--- config.mk ---
export PLATFORM = asap7
export DESIGN_NAME = timer_bank_flat
export DESIGN_NICKNAME = d
export VERILOG_FILES = /design/src/rtl/timer_bank_if.sv /design/src/rtl/timer_bank.sv /design/src/flat_wrapper.sv
export SDC_FILE = /design/constraint.sdc
export NUM_CORES = 1
export LEC_CHECK = 0
export ABC_AREA = 1
export BUFFER_PORTS_ARGS = -buffer_cell BUFx2_ASAP7_75t_R
export CAP_MARGIN = 10
export CORE_MARGIN = 1.5
export CORE_UTILIZATION = 35
export CORNER = TC
export DETAILED_ROUTE_END_ITERATION = 12
export PLACE_DENSITY = 0.62
export SLEW_MARGIN = 10
export SYNTH_ARGS = -nofsm -noshare
export SYNTH_HDL_FRONTEND = slang
export SYNTH_SLANG_ARGS = --single-unit
--- constraint.sdc ---
# times in ps, capacitances in fF
create_clock -name clk -period 341 [get_ports clk]
set_input_delay 34.1 -clock clk [delete_from_list [all_inputs] [get_ports clk]]
set_output_delay 34.1 -clock clk [all_outputs]
set_load 2 [all_outputs]
--- src/rtl/timer_bank_if.sv ---
// Control/status bundle for timer_bank: per-channel strobes and values in,
// counts and expiry status out.
interface timer_bank_if #(
    parameter int unsigned WIDTH    = 8,
    parameter int unsigned CHANNELS = 4
);
    logic [CHANNELS-1:0]       enable;
    logic [CHANNELS-1:0]       load;
    logic [CHANNELS-1:0]       periodic;
    logic [CHANNELS*WIDTH-1:0] load_value;
    logic [CHANNELS-1:0]       clear;
    logic [CHANNELS*WIDTH-1:0] count;
    logic [CHANNELS-1:0]       last;
    logic [CHANNELS-1:0]       expire;
    logic [CHANNELS-1:0]       pending;
    logic                      irq;

    modport master (
        output enable, load, periodic, load_value, clear,
        input  count, last, expire, pending, irq
    );

    modport slave (
        input  enable, load, periodic, load_value, clear,
        output count, last, expire, pending, irq
    );
endinterface

--- src/rtl/timer_bank.sv ---
// Bank of independent down-counters with one-shot / auto-reload modes,
// registered expiry pulses, sticky pending flags and a combined interrupt.
module timer_bank #(
    parameter int unsigned WIDTH    = 8,
    parameter int unsigned CHANNELS = 4
) (
    input  logic         clk,
    input  logic         rst_n,
    timer_bank_if.slave  bus
);

    logic [WIDTH-1:0]    r_count     [CHANNELS];
    logic [WIDTH-1:0]    r_reload    [CHANNELS];
    logic [WIDTH-1:0]    w_count_nxt [CHANNELS];
    logic [WIDTH-1:0]    w_reload_nxt[CHANNELS];
    logic [CHANNELS-1:0] r_expire;
    logic [CHANNELS-1:0] r_pending;
    logic [CHANNELS-1:0] w_expire_nxt;
    logic [CHANNELS-1:0] w_pending_nxt;

    // Next-state: load beats counting and swallows any expiry due that edge.
    always_comb begin
        w_expire_nxt = '0;
        for (int unsigned i = 0; i < CHANNELS; i++) begin
            w_count_nxt[i]  = r_count[i];
            w_reload_nxt[i] = r_reload[i];
            if (bus.load[i]) begin
                w_count_nxt[i]  = bus.load_value[i*WIDTH +: WIDTH];
                w_reload_nxt[i] = bus.load_value[i*WIDTH +: WIDTH];
            end else if (bus.enable[i] && (r_count[i] == WIDTH'(1))) begin
                w_count_nxt[i]  = bus.periodic[i] ? r_reload[i] : '0;
                w_expire_nxt[i] = 1'b1;
            end else if (bus.enable[i] && (r_count[i] > WIDTH'(1))) begin
                w_count_nxt[i]  = r_count[i] - WIDTH'(1);
            end
        end
        // A new expiry wins over a coincident clear.
        w_pending_nxt = w_expire_nxt | (r_pending & ~bus.clear);
    end

    always_ff @(posedge clk or negedge rst_n) begin
        if (!rst_n) begin
            for (int unsigned i = 0; i < CHANNELS; i++) begin
                r_count[i]  <= '0;
                r_reload[i] <= '0;
            end
            r_expire  <= '0;
            r_pending <= '0;
        end else begin
            for (int unsigned i = 0; i < CHANNELS; i++) begin
                r_count[i]  <= w_count_nxt[i];
                r_reload[i] <= w_reload_nxt[i];
            end
            r_expire  <= w_expire_nxt;
            r_pending <= w_pending_nxt;
        end
    end

    for (genvar g = 0; g < CHANNELS; g++) begin : g_out
        assign bus.count[g*WIDTH +: WIDTH] = r_count[g];
        assign bus.last[g] = bus.enable[g] & (r_count[g] <= WIDTH'(1));
    end

    assign bus.expire  = r_expire;
    assign bus.pending = r_pending;
    assign bus.irq     = |r_pending;

endmodule

--- src/flat_wrapper.sv ---
// flat-port wrapper written by rule: the top's interface ports become plain ports
module timer_bank_flat 
#(
    parameter int unsigned WIDTH    = 8,
    parameter int unsigned CHANNELS = 4
)
  (clk, rst_n, bus_enable, bus_load, bus_periodic, bus_load_value, bus_clear, bus_count, bus_last, bus_expire, bus_pending, bus_irq);
  timer_bank_if #(.WIDTH(WIDTH), .CHANNELS(CHANNELS)) bus_i ();
  input  logic clk;
  input  logic rst_n;
  input wire logic [$bits(bus_i.enable)-1:0] bus_enable;
  input wire logic [$bits(bus_i.load)-1:0] bus_load;
  input wire logic [$bits(bus_i.periodic)-1:0] bus_periodic;
  input wire logic [$bits(bus_i.load_value)-1:0] bus_load_value;
  input wire logic [$bits(bus_i.clear)-1:0] bus_clear;
  output wire logic [$bits(bus_i.count)-1:0] bus_count;
  output wire logic [$bits(bus_i.last)-1:0] bus_last;
  output wire logic [$bits(bus_i.expire)-1:0] bus_expire;
  output wire logic [$bits(bus_i.pending)-1:0] bus_pending;
  output wire logic [$bits(bus_i.irq)-1:0] bus_irq;
  assign bus_i.enable = bus_enable;
  assign bus_i.load = bus_load;
  assign bus_i.periodic = bus_periodic;
  assign bus_i.load_value = bus_load_value;
  assign bus_i.clear = bus_clear;
  assign bus_count = bus_i.count;
  assign bus_last = bus_i.last;
  assign bus_expire = bus_i.expire;
  assign bus_pending = bus_i.pending;
  assign bus_irq = bus_i.irq;
  timer_bank #(.WIDTH(WIDTH), .CHANNELS(CHANNELS)) u_core (.clk(clk), .rst_n(rst_n), .bus(bus_i));
endmodule
# Word-level counts from Yosys, hierarchy flattened
# Cells that the tools add are included.
dict set report classes {
  n_eq_ne 4
  bitwise 7
  n_mux 24
  addsub 4
  n_reduce_logical 13
  magnitude_cmp 8
}
# op count
set op_table {}
lappend op_table {{$mux W8} 16}
lappend op_table {{$eq A8 B1 Y1 const B} 4}
lappend op_table {{$gt A8 B1 Y1 const B} 4}
lappend op_table {{$le A8 B1 Y1 const B} 4}
lappend op_table {{$sub A8 B1 Y8 const B} 4}
lappend op_table {{$reduce_bool A3 Y1} 4}
lappend op_table {{$logic_and A1 B1 Y1} 8}
lappend op_table {{$mux W1} 8}
lappend op_table {{$and A1 B1 Y1} 4}
lappend op_table {{$and A4 B4 Y4} 1}
lappend op_table {{$not A4 Y4} 1}
lappend op_table {{$or A4 B4 Y4} 1}
lappend op_table {{$reduce_or A4 Y1} 1}
dict set report totals {
  regBits 72
  in_bits 50
  output_inout_bits 45
  word_cells 70
}

# Logic depth before layout (Yosys ltp)
# Gate-level depths: netlist of the first run.
dict set report logic_depth {
  ltp_word 5
  depth_mapped 9
  ltp_nobuf 8
}

# Worst setup path after synthesis of the first run
# No wires, ideal clock.
dict set report synth_path {
  kind {register to register}
  start {register u_core.r_count (netlist bit u_core.bus.count[25])}
  end {register u_core.r_count (netlist bit u_core.bus.count[24])}
  required_ps 314.9
  path_buffers 0
  arrival_time_ps 243.7
  setup_time_ps 26.1
  path_stages_with_launch 8
  setup_slack_ps 71.2
  synth_period_minus_slack_ps 269.8
  cell_sequence {DFFASRHQNx1 -> NAND2x2 -> NOR2x2 -> NAND2x2 -> OAI21x1 -> NAND2x2 -> NOR2x1 -> AOI21x1}
}
dict set report synth_via {
  elab_chain_len 4
  elab_cells_between_ends 7
  classes_between {order compare (1); eq/ne (1); mux (2); reduce/logical (3)}
}
# item line_no
set synth_lines {}
lappend synth_lines {{from (decl)} timer_bank.sv:12} ;# logic [WIDTH-1:0] r_count [CHANNELS];
lappend synth_lines {{from (signal, indexed assignment)} timer_bank.sv:51} ;# r_count[i] <= w_count_nxt[i];
lappend synth_lines {{branches (longest 4 deep; another with $gt A8 B1 Y1)} -}
# Several ways; the timed one is not identified.
# A chain may end at the register's enable or synchronous reset.

# Worst setup path after layout of the first run
dict set report layout_path {
  start {register u_core.r_count (netlist bit u_core.bus.count[12])}
  end {output bus_last[1]}
}
dict set report layout_via {
  elab_chain_len 2
}
# item line_no
set layout_lines {}
lappend layout_lines {{$le A8 B1 Y1} timer_bank.sv:61} ;# assign bus.last[g] = bus.enable[g] & (r_count[g] <= WIDTH'(1));
lappend layout_lines {{$and A1 B1 Y1} timer_bank.sv:61}
lappend layout_lines {{to (decl)} flat_wrapper.sv:17} ;# output wire logic [$bits(bus_i.last)-1:0] bus_last;
# No other way between the ends.

==> results of run 1 <==
-- layout make-up --
cell class,count,area [um2]
tie,72,3.149
timing repair buffer,121,9.083
inverter,90,4.155
fill,988,107.7
clock buffer,13,1.545
sequential,72,27.29
tap,102,2.974
multi-input combinational,347,35.24
-- logic make-up after synthesis --
logic type,Yosys count
DFF,72
other,1
xor gates and xnor gates,5
buffers and inverters,106
AOI/OAI and AO/OA,150
and+or+nand+nor,192
-- cell usage in the layout (no fill, tap or decap), types with 32 or more instances in the layout --
cell type / n
BUFx2: 112
OAI21x1: 55
AND2x2: 32
AO21x1: 46
NOR2x1: 64
NAND2x1: 54
DFFASRHQNx1: 72
AOI21x1: 38
INVx1: 79
TIEHIx1: 72
-- cells in the mapped netlist, types with 6 or more instances --
cell	instances
INVx1	79
DFFASRHQNx1	72
NOR2x1	64
OAI21x1	55
NAND2x1	54
AO21x1	46
AOI21x1	38
AND2x2	32
BUFx2	12
OR3x1	9
AND3x1	8
INVx2	8
NOR3x1	8
NAND3x1	7
OA21x2	6
-- worst max-delay path by stage --
stage / from / endpoint / slack (ps) / cells after the start
after floorplan: u_core.bus.count[25] / u_core.bus.count[24] / 71 / 7
after CTS: u_core.bus.count[12] / bus_last[1] / 29 / 4
after global routing: u_core.bus.count[12] / bus_last[1] / 20 / 4
final: u_core.bus.count[12] / bus_last[1] / 31 / 4
after global placement: u_core.bus.count[25] / u_core.bus.count[27] / 58 / 7
after detailed placement: u_core.bus.count[25] / u_core.bus.count[25] / 52 / 7
-- metrics by stage --
step                area (um2)  worst slack, ps  power, mW  cells
floorplan                71.15            71.17     0.4329    597
global route             83.44            20.20     0.6786    817
global placement         80.66            58.21     0.4864    787
CTS                      83.44            28.79     0.6567    817
finish                   83.44            30.67     0.6495    817
detailed placement       80.66            51.98     0.4883    787
-- power groups by stage --
stage | Sequential (mW) | Clock (mW) | Combinational (mW)
after floorplan | 0.255 | 0 | 0.177
after global placement | 0.260 | 0 | 0.227
after detailed placement | 0.260 | 0 | 0.228
after CTS | 0.255 | 0.170 | 0.232
after global routing | 0.257 | 0.178 | 0.244
final | 0.255 | 0.165 | 0.230
-- what timing repair did --
item / in CTS / in global routing
hold buffers: 17 / 0
endpoints found under the hold margin: 29 / 0
gates resized for setup: 0 / 0
-- state kept, by name, indices dropped and copies added, names as in the netlist --
register / flops
u_core.bus.expire: 4
u_core.r_reload: 32
u_core.bus.pending: 4
u_core.bus.count: 32
-- routing by layer --
layer	routed length [um]	share of wire (%)	vias up
M6	0	0	0
M2	573	39	2738
M3	697	48	256
M1	-	-	1966
M5	51	3.5	0
M7	0	0	-
M4	131	9.0	56
==> impl_results.md, run 1 <==
- Reg power frac: 39.2%
- Number of global-route vias before repair: 4912
- Crit share post-route: 91.01%
- Vias per cell: 6.140
- Remaining antenna violation count: 0
- Share of layout cells above drive strength 1: 27.55%
- Initial DRC Count: 87
- CP Buf/Inv Count: 1
- Worst Reg-to-Reg Cells: 6
- Drt pass-1 iters: 4
- CP Capture Type: output port
- Utilization after layout: 43.66%
- Pwr dens: 7784 mW/mm2
- Switching part of the total: 38.46%
- Final hold slack: 5.255 ps
- IO Count: 95
- IO Port Bufs: 94
- Initial Util: 35.61%
- XOR/XNOR share of the synthesized area: 1.178%
- Die width: 16.94 um
- Max Clock Skew: 3.928 ps
- Max-cap viol count: 0
- Final setup viols: 0
- Full die area: 287.1 um2
- Worst VDD drop: 0.001998 V
- Root Driver: BUFx4
- Ys async rst share: 100.0%
- Main combinational cell family by area after synthesis: simple AND/OR/NAND/NOR gates
- Total Routed Length: 1453 um
- Post-synth top area share: 40.11%
- Clk pin slew, worst setup/hold paths: 23 ps
- Clock Tree Buf Depth: 2
- M4 Track Usage GR: 2.165%
- Crit Reg-Reg Endpoint: u_core.bus.count[23]
- Final Slew Violations: 0
- Maximum clock frequency: 3222 MHz
- Outcome: finished clean
- Worst flop-to-flop path startpoint: u_core.bus.count[20]
- Hold Path Class: primary input to async pin
- Cell taking the most area after synthesis: DFFASRHQNx1
- Overall global routing resource usage: 6.306%
- Number of cell rows: 51
- Syn Inst Count: 526
- Worst-Margin Slew: 179.2 ps
- Primary FF master, synth: DFFASRHQNx1
- CTS Sinks: 72
- WS Path Type: flop to output port
- R2R setup slack: 55 ps
- Leakage: 52.72 nW
- Area of the core: 191.1 um2
- Setup Total Neg Slack: 0 ps
- Worst path slowest cell: DFFASRHQNx1
- Compound-gate portion of the synthesized area: 23.83%
- Synthesis Warnings: 1
- Clk pwr share: 25.4%
- Adder-Cell Fraction of Synth Area: 0%
- Psw: 0.2498 mW
- Avg WL per Cell: 1.778 um
- Fin nets: 763
- WP data arrival: 276 ps
- Yosys reg bits: 72
- Max FO, Critical Path: 6
- Worst stage delay on the critical path: 76 ps
- Synth top area cells: DFFASRHQNx1, OAI21x1, NOR2x1
- Gr busiest metal: M2
- CP Cell Sequence: NAND2x1 -> NOR2x1 -> OA211x2 -> BUFx2
- Crit path time final: 310.3 ps
- Final Wtd Congestion: 0.5829
- Post-CTS Setup Inserts: 0
- Overflow after GRT: 0
- Post-synthesis simple-gate area fraction: 26.78%
- P&R area growth vs syn: 22.63%
- Largest net degree at the start of global routing: 41
- Worst EP required: 307 ps
- Final Hold Vio Count: 0
- N_diodes: 0
- GRT M2 Usage: 14.35%
- CTS tree: built
- Post-Synthesis Cell Area: 68.05 um2
- Inserted Clock Buffers: 9
- Internal power: 0.3997 mW
- H-tree levels: 3
- # DRC: 0
- DP Wirelength: 1130 um
- Setup crit start kind: flop
- Clk Latency, worst-skew pair: 62 ps
- Seq/Total Area, Yosys: 40.11%
- M3 Resource Use GR: 12.28%
- Yosys cell types: 30
- Slew HR: 44.00%
- Global-route wire length before repair: 2353 um
- Kind of cell adding the most delay to the critical path: flip-flops
- Vias post-DR: 5016
- Comb pwr share: 35.5%
- RSZ-0062 raised after global routing: false
- Mean Syn Cell Area: 0.1294 um2
- Die Y: 16.94 um
(Power assumes the default switching activity.)
==> inputs of run 2 (changes only) <==
- CORE_UTILIZATION: 35 -> 40
- PLACE_DENSITY: 0.62 -> unset
- PLACE_DENSITY_LB_ADDON: unset -> 0.08
- SKIP_CTS_REPAIR_TIMING: unset -> 1
==> run 2 against run 1 <==
Clock skew is 0.55 ps higher. Sequential power hardly changed. Sequential cell count stayed put. Clock-buffer cell count stayed put. Global-route usage is 0.66 points higher. Largest cell class unchanged. Combinational power hardly changed. Final cell count is 0.73% lower. Utilization is 6.7 points higher. Setup slack better by 2.8 ps. Sequential share of layout area is 0.074 points higher. Highest routed layer unchanged. Clock power hardly changed. Maximum frequency is 0.91% higher. Critical endpoint unchanged. Critical path type unchanged.
==> impl_results.md, run 2 (synthesized netlist as in run 1, its figures left out) <==
- Max Clock Skew: 4.481 ps (+0.5527 ps)
- Clk Latency, worst-skew pair: 63 ps (about the same)
- Global-route wire length before repair: 2346 um (-0.30%)
- Max-cap viol count: 0 (unchanged)
- Max FO, Critical Path: 6 (unchanged)
- Crit share post-route: 90.19% (-0.82 points)
- Clock Tree Buf Depth: 2 (unchanged)
- Final instance area: 83.25 um2 (-0.23%)
- Largest net degree at the start of global routing: 37 (-9.8%)
- Die Y: 16.04 um (-5.3%)
- Worst flop-to-flop path startpoint: u_core.bus.count[24]
- # DRC: 0 (unchanged)
- Crit path time final: 307.5 ps (-2.803 ps)
- Remaining antenna violation count: 0 (unchanged)
- Hold Path Class: primary input to flop
- RSZ-0062 raised after global routing: false
- Most frequent cells in the layout: BUFx2, INVx1, DFFASRHQNx1, TIEHIx1, NOR2x1
- Initial DRC Count: 117 (+34%)
- Share of layout cells above drive strength 1: 27.75% (+0.20 points)
- Placement Cell Area: 80.39 um2 (-0.33%)
- Total Routed Length: 1439 um (-0.96%)
- Drt pass-1 iters: 4 (unchanged)
- CTS tree: built
- Most common cell after layout, fill and taps aside: BUFx2
- Crit path from: u_core.bus.count[12]
- Clk pin slew, worst setup/hold paths: 24 ps (about the same)
- Worst VDD drop: 0.002191 V (+9.7%)
- Vias per cell: 6.160 (+0.34%)
- Final Hold Vio Count: 0 (unchanged)
- P&R area growth vs syn: 22.35%
- Final Power: 0.6492 mW (about the same)
- Root Driver: BUFx4
- CP Capture Type: output port
- Area of the core: 165.1 um2 (-14%)
- Outcome: finished clean
- Full die area: 257.3 um2 (-10%)
- IO Port Bufs: 94 (unchanged)
- Maximum clock frequency: 3252 MHz (+0.91%)
- Pwr dens: 7798 mW/mm2 (+0.18%)
- Critical Path End: bus_last[1]
- Crit Reg-Reg Endpoint: u_core.bus.count[25]
- Avg WL per Cell: 1.774 um (-0.23%)
- Final Slew Violations: 0 (unchanged)
- Number of global-route vias before repair: 4729 (-3.7%)
- Final Wtd Congestion: 0.5335 (-8.5%)
- Leakage: 52.67 nW (about the same)
- H-tree levels: 3 (unchanged)
- DP Wirelength: 1110 um (-1.7%)
- Worst-Margin Slew: 119.8 ps (-59.41 ps)
- R2R setup slack: 48 ps (-7 ps)
- Final setup viols: 0 (unchanged)
- Overflow after GRT: 0 (unchanged)
- CTS Sinks: 72 (unchanged)
- Fin nets: 765 (+0.26%)
- Initial Util: 41.20% (+5.6 points)
- Setup Total Neg Slack: 0 ps (unchanged)
- Final hold slack: 4.631 ps (-0.6234 ps)
- Overall global routing resource usage: 6.970% (+0.66 points)
- Die width: 16.04 um (-5.3%)
- Worst Reg-to-Reg Cells: 7 (+1)
- Setup crit start kind: flop
- N_diodes: 0 (unchanged)
- IO Count: 95 (unchanged)
- WS Path Type: flop to output port
- Inserted Clock Buffers: 9 (unchanged)
- Vias post-DR: 4996 (-0.40%)
- Slew HR: 62.56% (+19 points)
- Worst EP required: 307 ps (about the same)
- Number of cell rows: 47 (-7.8%)
- WP data arrival: 273 ps (-3 ps)
[run 2: cell count changes in the layout (fill, tap and decap cells not counted)]
cell	before	now
BUFx2	112	113
BUFx3	9	11
BUFx10	2	1
[run 2: area by class of cell]
type / instances / area, um2
well taps: 94 / 2.741
fillers: 976 / 81.90
clock buffers: 13 / 1.545
tie cells: 72 / 3.149
repair buffers: 123 / 9.127
multi-input cells: 347 / 35.24
inverters: 90 / 4.155
flip-flops and latches: 72 / 27.29
[run 2: how the worst min path moves through the flow]
stage	startpoint	end	slack, ps	cells past startpoint
3_3_place_gp	u_core.r_reload[31]	u_core.r_reload[31]	58	1
3_5_place_dp	u_core.r_reload[5]	u_core.r_reload[5]	59	1
4_1_cts	bus_load_value[15]	u_core.r_reload[23]	-14	2
5_1_grt	bus_load_value[1]	u_core.bus.count[1]	0.5	4
2_1_floorplan	rst_n	u_core.bus.count[0]	13	0
6_report	bus_load_value[1]	u_core.bus.count[1]	5	4
[run 2: where the power goes]
group,internal (mW),switching [mW],total (mW)
clock network,0.0821,0.0834,0.165
logic,0.0910,0.137,0.228
registers,0.226,0.0296,0.255
total,0.399,0.250,0.649
[run 2: stage by stage]
stage	cells	utilization, %	worst slack, ps
final	811	50.41	33.47
after global routing	811	50.41	20.80
after CTS	793	49.62	30.78
after detailed placement	780	48.68	46.56
after global placement	780	48.68	52.19
after floorplan	597	-	71.17
[run 2: layer usage]
metal / wire length [um] / global-route usage [%] / up-vias
M1: - / - / 1970
M2: 594 / 16.02 / 2736
M3: 657 / 12.76 / 223
M4: 115 / 2.485 / 67
M5: 72 / 3.023 / 0
M6: 0 / 0 / 0
M7: 0 / 0 / -
[run 2: worst max-delay path, cell delays in order, from the launching register on]
cell,delay (ps)
DFFASRHQNx1,77
NAND2x1,31
NOR2x1,33
OA211x2,47
BUFx2,23
